<file path="src/rtl/axi4_lite_master_pkg.sv">
// Shared widths and FSM state encodings for the AXI4-Lite master.
package axi4_lite_Defs;

  localparam int unsigned Addr_Width = 32;
  localparam int unsigned Data_Width = 32;

  typedef enum logic [1:0] {
    W_IDLE = 2'd0,
    W_ADDR = 2'd1,
    W_RESP = 2'd2,
    W_DONE = 2'd3
  } wr_state_t;

  typedef enum logic [1:0] {
    R_IDLE = 2'd0,
    R_ADDR = 2'd1,
    R_DATA = 2'd2,
    R_DONE = 2'd3
  } rd_state_t;

endpackage

</file>
<file path="src/rtl/axi4_lite_master.sv">
// AXI4-Lite master: turns single-cycle read/write strobes into full AXI4-Lite
// transactions. Independent registered write and read engines.
module axi4_lite_master #(
  parameter int unsigned Addr_Width = axi4_lite_Defs::Addr_Width,
  parameter int unsigned Data_Width = axi4_lite_Defs::Data_Width
) (
  input  logic                  ACLK,
  input  logic                  ARESETN,
  input  logic                  wr_start,
  input  logic [Addr_Width-1:0] wr_addr,
  input  logic [Data_Width-1:0] wr_data,
  output logic                  wr_busy,
  output logic                  wr_done,
  input  logic                  rd_start,
  input  logic [Addr_Width-1:0] rd_addr,
  output logic [Data_Width-1:0] rd_data,
  output logic                  rd_busy,
  output logic                  rd_done,
  output logic [Addr_Width-1:0] AWADDR,
  output logic                  AWVALID,
  input  logic                  AWREADY,
  output logic [Data_Width-1:0] WDATA,
  output logic                  WVALID,
  input  logic                  WREADY,
  input  logic                  BVALID,
  output logic                  BREADY,
  output logic [Addr_Width-1:0] ARADDR,
  output logic                  ARVALID,
  input  logic                  ARREADY,
  input  logic [Data_Width-1:0] RDATA,
  input  logic                  RVALID,
  output logic                  RREADY
);

  import axi4_lite_Defs::*;

  wr_state_t             wr_state_q, wr_state_d;
  logic [Addr_Width-1:0] awaddr_q, awaddr_d;
  logic [Data_Width-1:0] wdata_q, wdata_d;
  logic                  awvalid_q, awvalid_d;
  logic                  wvalid_q, wvalid_d;
  logic                  bready_q, bready_d;
  logic                  wr_done_q, wr_done_d;

  rd_state_t             rd_state_q, rd_state_d;
  logic [Addr_Width-1:0] araddr_q, araddr_d;
  logic                  arvalid_q, arvalid_d;
  logic                  rready_q, rready_d;
  logic [Data_Width-1:0] rd_data_q, rd_data_d;
  logic                  rd_done_q, rd_done_d;

  always_ff @(posedge ACLK or negedge ARESETN) begin
    if (!ARESETN) begin
      wr_state_q <= W_IDLE;
      awaddr_q   <= '0;
      wdata_q    <= '0;
      awvalid_q  <= 1'b0;
      wvalid_q   <= 1'b0;
      bready_q   <= 1'b0;
      wr_done_q  <= 1'b0;
    end else begin
      wr_state_q <= wr_state_d;
      awaddr_q   <= awaddr_d;
      wdata_q    <= wdata_d;
      awvalid_q  <= awvalid_d;
      wvalid_q   <= wvalid_d;
      bready_q   <= bready_d;
      wr_done_q  <= wr_done_d;
    end
  end

  always_comb begin
    wr_state_d = wr_state_q;
    awaddr_d   = awaddr_q;
    wdata_d    = wdata_q;
    awvalid_d  = awvalid_q;
    wvalid_d   = wvalid_q;
    bready_d   = bready_q;
    wr_done_d  = 1'b0;
    case (wr_state_q)
      W_IDLE: begin
        if (wr_start) begin
          awaddr_d   = wr_addr;
          wdata_d    = wr_data;
          awvalid_d  = 1'b1;
          wvalid_d   = 1'b1;
          wr_state_d = W_ADDR;
        end
      end
      W_ADDR: begin
        // AW and W handshakes retire independently; response phase starts
        // once neither valid remains outstanding.
        if (awvalid_q && AWREADY) awvalid_d = 1'b0;
        if (wvalid_q && WREADY)   wvalid_d  = 1'b0;
        if (!awvalid_d && !wvalid_d) begin
          bready_d   = 1'b1;
          wr_state_d = W_RESP;
        end
      end
      W_RESP: begin
        if (BVALID) begin
          bready_d   = 1'b0;
          wr_done_d  = 1'b1;
          wr_state_d = W_DONE;
        end
      end
      W_DONE:  wr_state_d = W_IDLE;
      default: wr_state_d = W_IDLE;
    endcase
  end

  always_ff @(posedge ACLK or negedge ARESETN) begin
    if (!ARESETN) begin
      rd_state_q <= R_IDLE;
      araddr_q   <= '0;
      arvalid_q  <= 1'b0;
      rready_q   <= 1'b0;
      rd_data_q  <= '0;
      rd_done_q  <= 1'b0;
    end else begin
      rd_state_q <= rd_state_d;
      araddr_q   <= araddr_d;
      arvalid_q  <= arvalid_d;
      rready_q   <= rready_d;
      rd_data_q  <= rd_data_d;
      rd_done_q  <= rd_done_d;
    end
  end

  always_comb begin
    rd_state_d = rd_state_q;
    araddr_d   = araddr_q;
    arvalid_d  = arvalid_q;
    rready_d   = rready_q;
    rd_data_d  = rd_data_q;
    rd_done_d  = 1'b0;
    case (rd_state_q)
      R_IDLE: begin
        if (rd_start) begin
          araddr_d   = rd_addr;
          arvalid_d  = 1'b1;
          rready_d   = 1'b1;
          rd_state_d = R_ADDR;
        end
      end
      R_ADDR: begin
        if (ARREADY) begin
          arvalid_d  = 1'b0;
          rd_state_d = R_DATA;
        end
      end
      R_DATA: begin
        if (RVALID) begin
          rd_data_d  = RDATA;
          rready_d   = 1'b0;
          rd_done_d  = 1'b1;
          rd_state_d = R_DONE;
        end
      end
      R_DONE:  rd_state_d = R_IDLE;
      default: rd_state_d = R_IDLE;
    endcase
  end

  assign AWADDR  = awaddr_q;
  assign AWVALID = awvalid_q;
  assign WDATA   = wdata_q;
  assign WVALID  = wvalid_q;
  assign BREADY  = bready_q;
  assign wr_done = wr_done_q;
  assign wr_busy = (wr_state_q != W_IDLE);

  assign ARADDR  = araddr_q;
  assign ARVALID = arvalid_q;
  assign RREADY  = rready_q;
  assign rd_data = rd_data_q;
  assign rd_done = rd_done_q;
  assign rd_busy = (rd_state_q != R_IDLE);

endmodule

</file>
<file path="config.mk">
export PLATFORM = asap7
export DESIGN_NAME = axi4_lite_master
export DESIGN_NICKNAME = d
export VERILOG_FILES = /design/src/rtl/axi4_lite_master_pkg.sv /design/src/rtl/axi4_lite_master.sv
export SDC_FILE = /design/constraint.sdc
export NUM_CORES = 1
export LEC_CHECK = 0
export BUFFER_PORTS_ARGS = -buffer_cell BUFx2_ASAP7_75t_R
export CAP_MARGIN = 40
export CORE_MARGIN = 1
export CORE_UTILIZATION = 52
export CORNER = WC
export CTS_BUF_LIST = BUFx4_ASAP7_75t_R BUFx8_ASAP7_75t_R
export CTS_CLUSTER_SIZE = 14
export DETAILED_ROUTE_END_ITERATION = 12
export GPL_ROUTABILITY_DRIVEN = 0
export PLACE_DENSITY = 0.83
export SLEW_MARGIN = 0
export SYNTH_ARGS = -nofsm -noshare
export SYNTH_HDL_FRONTEND = slang
export SYNTH_SLANG_ARGS = --single-unit
</file>
<file path="constraint.sdc">
# times in ps, capacitances in fF
create_clock -name ACLK -period 365 [get_ports ACLK]
set_input_delay 73 -clock ACLK [delete_from_list [all_inputs] [get_ports ACLK]]
set_output_delay 73 -clock ACLK [all_outputs]
set_load 2 [all_outputs]
</file>
==> results.json, run 1 <==
{
  "status": "complete, but fails checks",
  "violations": "setup timing",
  "slew_viol_final": 0,
  "p_leak_nw": 1300,
  "track_usage_pct": 11.5,
  "clockPowerShare_pct": 16.0,
  "grt-ovfl-total": 0,
  "cp.arrival_ps": 296,
  "internal_power_w": 0.00119,
  "antenna_cells": 0,
  "hold_viol": 0,
  "synthArstFlopShare_pct": 100,
  "reg2reg_to": "rd_data[29]",
  "max_freq_mhz": 2710,
  "vias": 7149,
  "comb_power_share_pct": 48.2,
  "ant_nets": 0,
  "setup_ws_ps": -4.06,
  "tritoncts": "built",
  "worstPathRequired_ps": 292,
  "switching_power_w": 0.000643,
  "drtIter0Drc": 180,
  "final_cells": 1178,
  "setup_viol": 2,
  "path_clk_slew_ps": 24,
  "syn_area_um2": 91.9,
  "viasPerCell": 6.07,
  "wirelength_mm": 2.18,
  "yosysSeqAreaShare_pct": 57.3,
  "min_path_type": "input pin to flip-flop",
  "startpoint_type": "flip-flop",
  "fin_util_pct": 74.4,
  "drt-wirelength-per-cell_um": 1.85,
  "finClkSkew_ps": 6.49,
  "synth_cell_types": 25,
  "rrSetupSlack_ps": 7,
  "swShare_pct": 35.0,
  "rr_startpoint": "rd_state_q[0]",
  "period_share_pct": 101,
  "drtPass1Iterations": 3,
  "clk_latency_ps": 112,
  "ys_ff_latch": 139,
  "fp-row-count": 48,
  "power_density_mw_per_mm2": 14400,
  "wl_m4_um": 321,
  "hold_start": "RDATA[27]",
  "whs_path_depth": 3,
  "m2Wirelength_um": 653,
  "rsz0062_at_grt": "yes",
  "cts.sinks": 139,
  "ff2ff_path_depth": 6,
  "maxSlewHeadroom_pct": 44.0,
  "start_util_pct": 53.6,
  "synth_xor_xnor_area_share_pct": 0,
  "syn_area_per_cell_um2": 0.153,
  "syn_to_final_growth_pct": 38.9,
  "ioPinCount": 274,
  "grt_pass1_wl_mm": 3.41,
  "grt_max_degree": 53,
  "cts_root_buffer": "BUFx4",
  "seqPwrFrac_pct": 35.8,
  "syn_inst": 601,
  "core_um2": 171,
  "grt_pass1_vias": 6855,
  "post-place-ws_ps": 40.5,
  "yosys_warnings": 1,
  "path_class": "flip-flop to output pin",
  "place.detailed.hpwl_mm": 1.60,
  "crit_path_end_kind": "output pin",
  "holdPathEnd": "rd_data[27]",
  "cts_buffers": 17,
  "die_area_um2": 234,
  "synth-adder-area-share_pct": 0,
  "clockBufferDepth": 2,
  "drcViolationCount": 0,
  "wl_m3_mm": 1.03,
  "period_minus_slack_ps": 369,
  "dp.cells": 1097,
  "drive_gt1_share_pct": 46.3,
  "die_h_um": 15.3,
  "io_buffer_count": 273,
  "fin_nets": 1206,
  "maxCapViolCount": 0,
  "synth_compound_area_share_pct": 14.6,
  "yosys.area_share.simple_pct": 16.4,
  "die_w_um": 15.3,
  "ir_drop_mv": 4.84,
  "tightestPinTransition_ps": 179,
  "htreeDepth": 4,
  "cp_max_fo": 2,
  "yosys_most_used_dff": "DFFASRHQNx1",
  "synth_comb_area_leader": "simple AND/OR/NAND/NOR gates"
}
==> worst max-delay path by stage <==
stage	from	endpoint	slack, ps	depth (start not counted)
finish	wr_state_q[0]	wr_busy	-4	3
global route	wr_state_q[0]	wr_busy	-17	3
CTS	wr_state_q[0]	wr_busy	-7	3
detailed placement	wr_state_q[0]	WDATA[1]	41	4
global placement	wr_start	WDATA[4]	42	5
floorplan	wr_state_q[0]	AWADDR[0]	45	3
==> logic make-up (layout without fill, tap and decap cells) <==
group                  Yosys count  count (layout)
AO/OA/AOI/OAI                  142             142
buffers and inverters          176             519
flip-flops                     139             139
other                            1             139
AND/OR/NAND/NOR                143             143
==> power groups by stage <==
stage | Combinational [W] | Sequential, W | Clock, W
after floorplan | 0.000608 | 0.000660 | 0
after global routing | 0.000927 | 0.000666 | 0.000308
after global placement | 0.000830 | 0.000666 | 0
final | 0.000886 | 0.000658 | 0.000293
after detailed placement | 0.000837 | 0.000669 | 0
after CTS | 0.000874 | 0.000658 | 0.000296
==> cell usage after synthesis (3+ instances only) <==
| cell type | instances | area share [%] |
|---|---|---|
| AND2x2 | 33 | 3.1 |
| AND2x4 | 31 | 4.9 |
| AND4x1 | 32 | 3.6 |
| AO21x1 | 84 | 8.0 |
| AO21x2 | 50 | 5.6 |
| BUFx12f | 9 | 2.6 |
| BUFx2 | 21 | 1.7 |
| BUFx3 | 3 | 0.29 |
| DFFASRHQNx1 | 139 | 57 |
| INVx1 | 140 | 6.7 |
| NAND2x1 | 4 | 0.38 |
| NOR2x1 | 33 | 3.1 |
| OA21x2 | 3 | 0.33 |
| OR3x1 | 3 | 0.29 |
==> worst max-delay path, stage by stage (launching register included) <==
cell	delay, ps
DFFASRHQNx1	96
BUFx3	39
NAND2x1	19
BUFx3	30
==> layer usage <==
metal	global-route usage, %	part of all wire [%]
M7	0	0
M5	5.62	8.0
M3	22.7	47
M2	23.5	30
M6	0	0
M4	5.54	15
==> sequential cells by signal, indices dropped and copies added, names as in the netlist <==
register    cells
BREADY          1
wr_done         1
RREADY          1
WDATA          32
rd_state_q      2
AWVALID         1
WVALID          1
rd_done         1
wr_state_q      2
AWADDR         32
ARVALID         1
ARADDR         32
rd_data        32
==> stage by stage <==
step | hold slack [ps] | area (µm²) | total power, W | setup TNS, ps
6_report | 9.31 | 128 | 0.00184 | -4.51
5_1_grt | 0.586 | 128 | 0.00190 | -48.1
4_1_cts | 3.98 | 127 | 0.00183 | -12.7
3_5_place_dp | 98.8 | 119 | 0.00151 | 0
3_3_place_gp | 98.8 | 119 | 0.00150 | 0
2_1_floorplan | 44.8 | 97.9 | 0.00127 | 0
==> layout by cell type, fill, tap and decap left out, types with 2 or more instances in the layout <==
cell type    synthesis  final
BUFx8                0     19
AND2x2              33     33
TIEHIx1              1    139
NOR2x1              33     33
OA21x2               3      3
BUFx2               21    322
AND2x4              31     31
BUFx12f              9      3
INVx2                1      3
AND3x1               2      2
OR2x2                2      2
NAND2x1              4      3
AOI22x1              2      2
BUFx6f               2      9
AO21x2              50     50
AND4x1              32     32
BUFx4                0      7
AND3x4               2      2
BUFx3                3     10
OR3x1                3      3
INVx1              140    140
AO21x1              84     84
INVx3                0      2
DFFASRHQNx1        139    139
==> final cells by class <==
cell class | instances | area [µm²]
sequential | 139 | 52.7
multi-input combinational | 285 | 28.6
tap | 96 | 2.80
tie | 139 | 6.08
inverter | 141 | 6.18
timing repair buffer | 346 | 26.8
fill | 832 | 43.9
clock buffer | 26 | 4.04
clock inverter | 6 | 0.452
==> repair_timing <==
| action | 4_1_cts | 5_1_grt |
|---|---|---|
| endpoints found under the setup margin | 4 | 69 |
| hold buffers | 35 | 3 |
| cloned | 1 | 0 |
| pin swaps | 1 | 0 |
| gates resized for setup | 13 | 10 |
| setup buffers | 10 | 1 |
| endpoints found under the hold margin | 81 | 7 |
No activity file was read; power rests on OpenSTA's default activity.
==> run 2, diff against run 1 <==
--- a/config.mk
+++ b/config.mk
@@ -5,7 +5,8 @@
 export SDC_FILE = /design/constraint.sdc
 export NUM_CORES = 1
 export LEC_CHECK = 0
-export BUFFER_PORTS_ARGS = -buffer_cell BUFx2_ASAP7_75t_R
+export ABC_AREA = 1
+export BUFFER_PORTS_ARGS = -buffer_cell BUFx4_ASAP7_75t_R
 export CAP_MARGIN = 40
 export CORE_MARGIN = 1
 export CORE_UTILIZATION = 52
==> results.json, run 2 <==
{
  "maxSlewHeadroom_pct": 52.5,
  "period_minus_slack_ps": 370,
  "dpl-instance-area_um2": 128,
  "setup_ws_ps": -4.67,
  "clk_latency_ps": 112,
  "synthArstFlopShare_pct": 100,
  "maxCapViolCount": 0,
  "grt_max_degree": 49,
  "slew_viol_final": 0,
  "die_h_um": 15.3,
  "start_util_pct": 52.7,
  "power_density_mw_per_mm2": 13400,
  "tritoncts": "built",
  "syn_to_final_growth_pct": 55.4,
  "core_um2": 176,
  "grt_pass1_wl_mm": 3.23,
  "drt-wirelength-per-cell_um": 1.74,
  "violations": "setup timing",
  "yosys.area.top_type": "DFFASRHQNx1",
  "crit_path_end_kind": "output pin",
  "fin_nets": 1309,
  "worstPathRequired_ps": 292,
  "cts_root_buffer": "BUFx4",
  "path_cells": "BUFx3 > NAND2x2 > BUFx6f",
  "vias": 7358,
  "dp.cells": 1101,
  "grt_pass1_vias": 6763,
  "startpoint_type": "flip-flop",
  "die_area_um2": 235,
  "drcViolationCount": 0,
  "critPathBufInv": 2,
  "ys_top_cells_by_count": "INVx1, DFFASRHQNx1, OAI21x1",
  "rsz0062_at_grt": "yes",
  "finClkSkew_ps": 7.20,
  "tightestPinTransition_ps": 152,
  "die_w_um": 15.3,
  "ys_ff_latch": 139,
  "ir_drop_mv": 5.44,
  "fin_util_pct": 81.8,
  "hold_viol": 0,
  "status": "complete, but fails checks",
  "htreeDepth": 4,
  "max_freq_mhz": 2710,
  "synth_top_area_share_pct": 56.9,
  "yosysSeqAreaShare_pct": 56.9,
  "layout_commonest_cell": "BUFx4",
  "cp.arrival_ps": 297,
  "cts_buffers": 17,
  "drtPass1Iterations": 2,
  "p_leak_nw": 1490,
  "place.detailed.hpwl_mm": 1.61,
  "slowest_delay_ps": 96,
  "syn_area_per_cell_um2": 0.155,
  "clockBufferDepth": 2,
  "crit_path_top_delay_cell": "DFFASRHQNx1",
  "yosys_most_used_dff": "DFFASRHQNx1",
  "period_share_pct": 101,
  "wirelength_mm": 2.23,
  "syn_area_um2": 92.6,
  "final_cell_area_um2": 144,
  "ant_nets": 0,
  "critical_path.top_delay_family": "flip-flops",
  "drtIter0Drc": 179,
  "yosysMostFrequentCell": "INVx1",
  "synth.area.top_cells": "DFFASRHQNx1, OAI21x1, NAND2x1, INVx1, AOI21x1",
  "synth_cell_types": 22,
  "final_cells": 1282,
  "io_buffer_count": 273,
  "antenna_cells": 0,
  "grt-ovfl-total": 0,
  "syn_inst": 599,
  "post-place-ws_ps": 20.6,
  "drive_gt1_share_pct": 41.6,
  "track_usage_pct": 10.9,
  "path_class": "flip-flop to output pin",
  "setup_viol": 1,
  "cp_max_fo": 2,
  "fp-row-count": 49,
  "min_path_type": "input pin to flip-flop",
  "path_clk_slew_ps": 24,
  "viasPerCell": 5.74,
  "yosys_warnings": 1,
  "layout_common_cells": "BUFx4, BUFx2, INVx1",
  "cts.sinks": 139,
  "ioPinCount": 274
}
-- run 2: stage by stage --
stage	hold slack, ps	power (W)	TNS (ps)
3_5_place_dp	82.0	0.00160	0
5_1_grt	0.723	0.00200	-37.0
2_1_floorplan	44.8	0.00122	0
6_report	7.76	0.00193	-4.67
4_1_cts	0.000569	0.00190	-9.03
3_3_place_gp	81.1	0.00159	0
-- run 2: path summary, 6_finish.rpt --
kind                                from             to  slack [ps]  cells past startpoint
max                        wr_state_q[1]        wr_busy          -5                      3
min                          wr_addr[15]     AWADDR[15]           8                      3
max reg2reg                rd_state_q[1]     ARADDR[12]           6                      6
min reg2reg                   ARADDR[20]     ARADDR[20]          81                      1
max in group asynchronous        ARESETN  wr_state_q[1]         202                      4
min in group asynchronous        ARESETN     ARADDR[24]          26                      3
-- run 2: cell families after synthesis --
kind of cell,Yosys count,synth area share [%]
and+or+nand+nor,148,14.7
DFF,139,56.9
AOI/OAI and AO/OA,140,17.6
buffers and inverters,171,10.7
other,1,0.0473
-- run 2: layer usage --
layer / wire length [µm] / part of all wire, % / GRT usage (%)
M6: 0 / 0 / 0
M7: 0 / 0 / 0
M3: 1200 / 54 / 22.6
M2: 629 / 28 / 21.0
M5: 169 / 7.6 / 5.83
M4: 227 / 10 / 4.24
-- run 2: area by class of cell --
class                      count  area [µm²]
clock buffer                  23        3.73
clock inverter                 8       0.525
fill                         702        31.9
inverter                     141        6.18
multi-input combinational    288        30.1
sequential                   139        52.7
tap                           98        2.86
tie                          139        6.08
timing repair buffer         446        41.6
-- run 2: where the power goes --
group          total, W  switching (W)  internal, W
clock network  0.000283       0.000125     0.000158
registers      0.000733       0.000127     0.000605
logic          0.000914       0.000447     0.000467
-- run 2: timing repair --
action	CTS	global route
resized for setup	6	7
cloned	0	1
setup buffers	7	12
hold buffers	52	78
setup endpoints to repair	4	41
hold endpoints to repair	95	86
pin swaps	2	0
-- run 2: worst min-delay path: stages --
cell and delay (ps):
BUFx4 34, NAND2x1 20, OAI21x1 14
==> run 3, diff against run 2 <==
--- a/config.mk
+++ b/config.mk
@@ -16,6 +16,7 @@
 export DETAILED_ROUTE_END_ITERATION = 12
 export GPL_ROUTABILITY_DRIVEN = 0
 export PLACE_DENSITY = 0.83
+export REMOVE_ABC_BUFFERS = 1
 export SLEW_MARGIN = 0
 export SYNTH_ARGS = -nofsm -noshare
 export SYNTH_HDL_FRONTEND = slang
==> results.json, run 3 (synthesized netlist as in run 2, its figures left out) <==
{
  "worstPathRequired_ps": 292,
  "core_um2": 176,
  "final_cells": 1311,
  "die_area_um2": 235,
  "ioPinCount": 274,
  "dp.cells": 1103,
  "m2Wirelength_um": 684,
  "cp.arrival_ps": 297,
  "cts.sinks": 139,
  "fin_nets": 1337,
  "clockBufferDepth": 2,
  "drtIter0Drc": 138,
  "die_h_um": 15.3,
  "max_freq_mhz": 2710,
  "drtPass1Iterations": 3,
  "path_class": "flip-flop to output pin",
  "rrSetupSlack_ps": 8,
  "power_density_mw_per_mm2": 13600,
  "drt-wirelength-per-cell_um": 1.86,
  "grt_max_degree": 38,
  "rr_startpoint": "rd_state_q[1]",
  "crit_path_end_kind": "output pin",
  "layout_commonest_cell": "BUFx4",
  "syn_to_final_growth_pct": 57.6,
  "cts_root_buffer": "BUFx4",
  "viasPerCell": 5.91,
  "die_w_um": 15.3,
  "drive_gt1_share_pct": 43.0,
  "slew_viol_final": 0,
  "tritoncts": "built",
  "ant_nets": 0,
  "nFillCells": 697,
  "antenna_cells": 0,
  "post-place-ws_ps": 17.6,
  "place.detailed.hpwl_mm": 1.63,
  "endpoint": "rd_busy",
  "ff2ff_path_depth": 6,
  "grt_pass1_vias": 7109,
  "status": "complete, but fails checks",
  "maxCapViolCount": 0,
  "period_share_pct": 101,
  "rsz0062_at_grt": "yes",
  "wl_m4_um": 351,
  "finClkSkew_ps": 8.40,
  "layout_common_cells": "BUFx4, BUFx2, DFFASRHQNx1, TIEHIx1, INVx1",
  "clk_latency_ps": 114,
  "io_buffer_count": 273,
  "wl_m3_mm": 1.26,
  "vias": 7743,
  "grt_pass1_wl_mm": 3.46,
  "cp_max_fo": 2,
  "setup_viol": 2,
  "start_util_pct": 52.7,
  "fin_hold_ws_ps": 8.58,
  "period_minus_slack_ps": 370,
  "setup_ws_ps": -4.60,
  "violations": "setup timing",
  "p_leak_nw": 1520,
  "path_clk_slew_ps": 26,
  "cts_buffers": 17,
  "setup_tns_ps": -7.98,
  "ir_drop_mv": 5.09,
  "final_cell_area_um2": 146,
  "startpoint": "rd_state_q[1]",
  "dpl-instance-area_um2": 128,
  "startpoint_type": "flip-flop",
  "reg2reg_to": "rd_data[10]",
  "fp-row-count": 49,
  "htreeDepth": 4,
  "maxSlewHeadroom_pct": 20.0,
  "drcViolationCount": 0,
  "hold_viol": 0,
  "tightestPinTransition_ps": 256,
  "wirelength_mm": 2.44,
  "track_usage_pct": 11.7,
  "min_path_type": "input pin to flip-flop",
  "grt-ovfl-total": 0
}
-- run 3: cell count changes in the layout (fill, tap and decap cells not counted), sizes merged --
cell,delta
INV,+3
BUF,+26
-- run 3: metal layers --
metal  up-vias  track usage (%)  share of wire [%]
M2        4063             23.2                 28
M4         176             6.42                 14
M3         657             23.9                 52
M1        2847                -                  -
M5           0             4.13                5.9
M6           0                0                  0
M7           -                0                  0
-- run 3: power by group --
| group | leakage [nW] | switching [W] | internal, W | total, W |
|---|---|---|---|---|
| Combinational | 1100 | 0.000471 | 0.000494 | 0.000966 |
| Clock | 77.1 | 0.000135 | 0.000152 | 0.000287 |
| Sequential | 338 | 0.000125 | 0.000605 | 0.000730 |
-- run 3: layout make-up --
type,instances,area [µm²],share of cell area [%]
repair buffers,474,43.8,30.0
inverters,141,6.20,4.25
flip-flops and latches,139,52.7,36.1
clock buffers,21,3.46,2.37
clock inverters,11,0.846,0.580
multi-input cells,288,30.0,20.6
well taps,98,2.86,1.96
tie cells,139,6.08,4.17
-- run 3: through the flow --
stage / util [%] / total power [W]
after CTS: 80.6 / 0.00192
after detailed placement: 73.0 / 0.00160
after global routing: 83.0 / 0.00205
after floorplan: - / 0.00123
after global placement: 73.0 / 0.00159
final: 83.0 / 0.00198
-- run 3: how the worst min path moves through the flow --
stage,from,endpoint,depth (start not counted)
after floorplan,ARESETN,ARADDR[0],0
after global placement,ARADDR[24],ARADDR[24],1
after detailed placement,ARADDR[31],ARADDR[31],1
after CTS,wr_data[10],WDATA[10],3
after global routing,wr_start,wr_state_q[0],3
final,wr_start,wr_state_q[0],3
-- run 3: what timing repair did --
action | CTS | global route
cloned | 0 | 0
pin swaps | 2 | 1
hold buffers | 111 | 22
setup buffers | 9 | 34
endpoints found under the setup margin | 4 | 49
hold endpoints to repair | 146 | 22
gates resized for setup | 9 | 10
-- run 3: critical path: stages, from the launching register on --
cell and delay [ps]:
DFFASRHQNx1 95, BUFx3 40, NAND2x2 20, BUFx6f 27
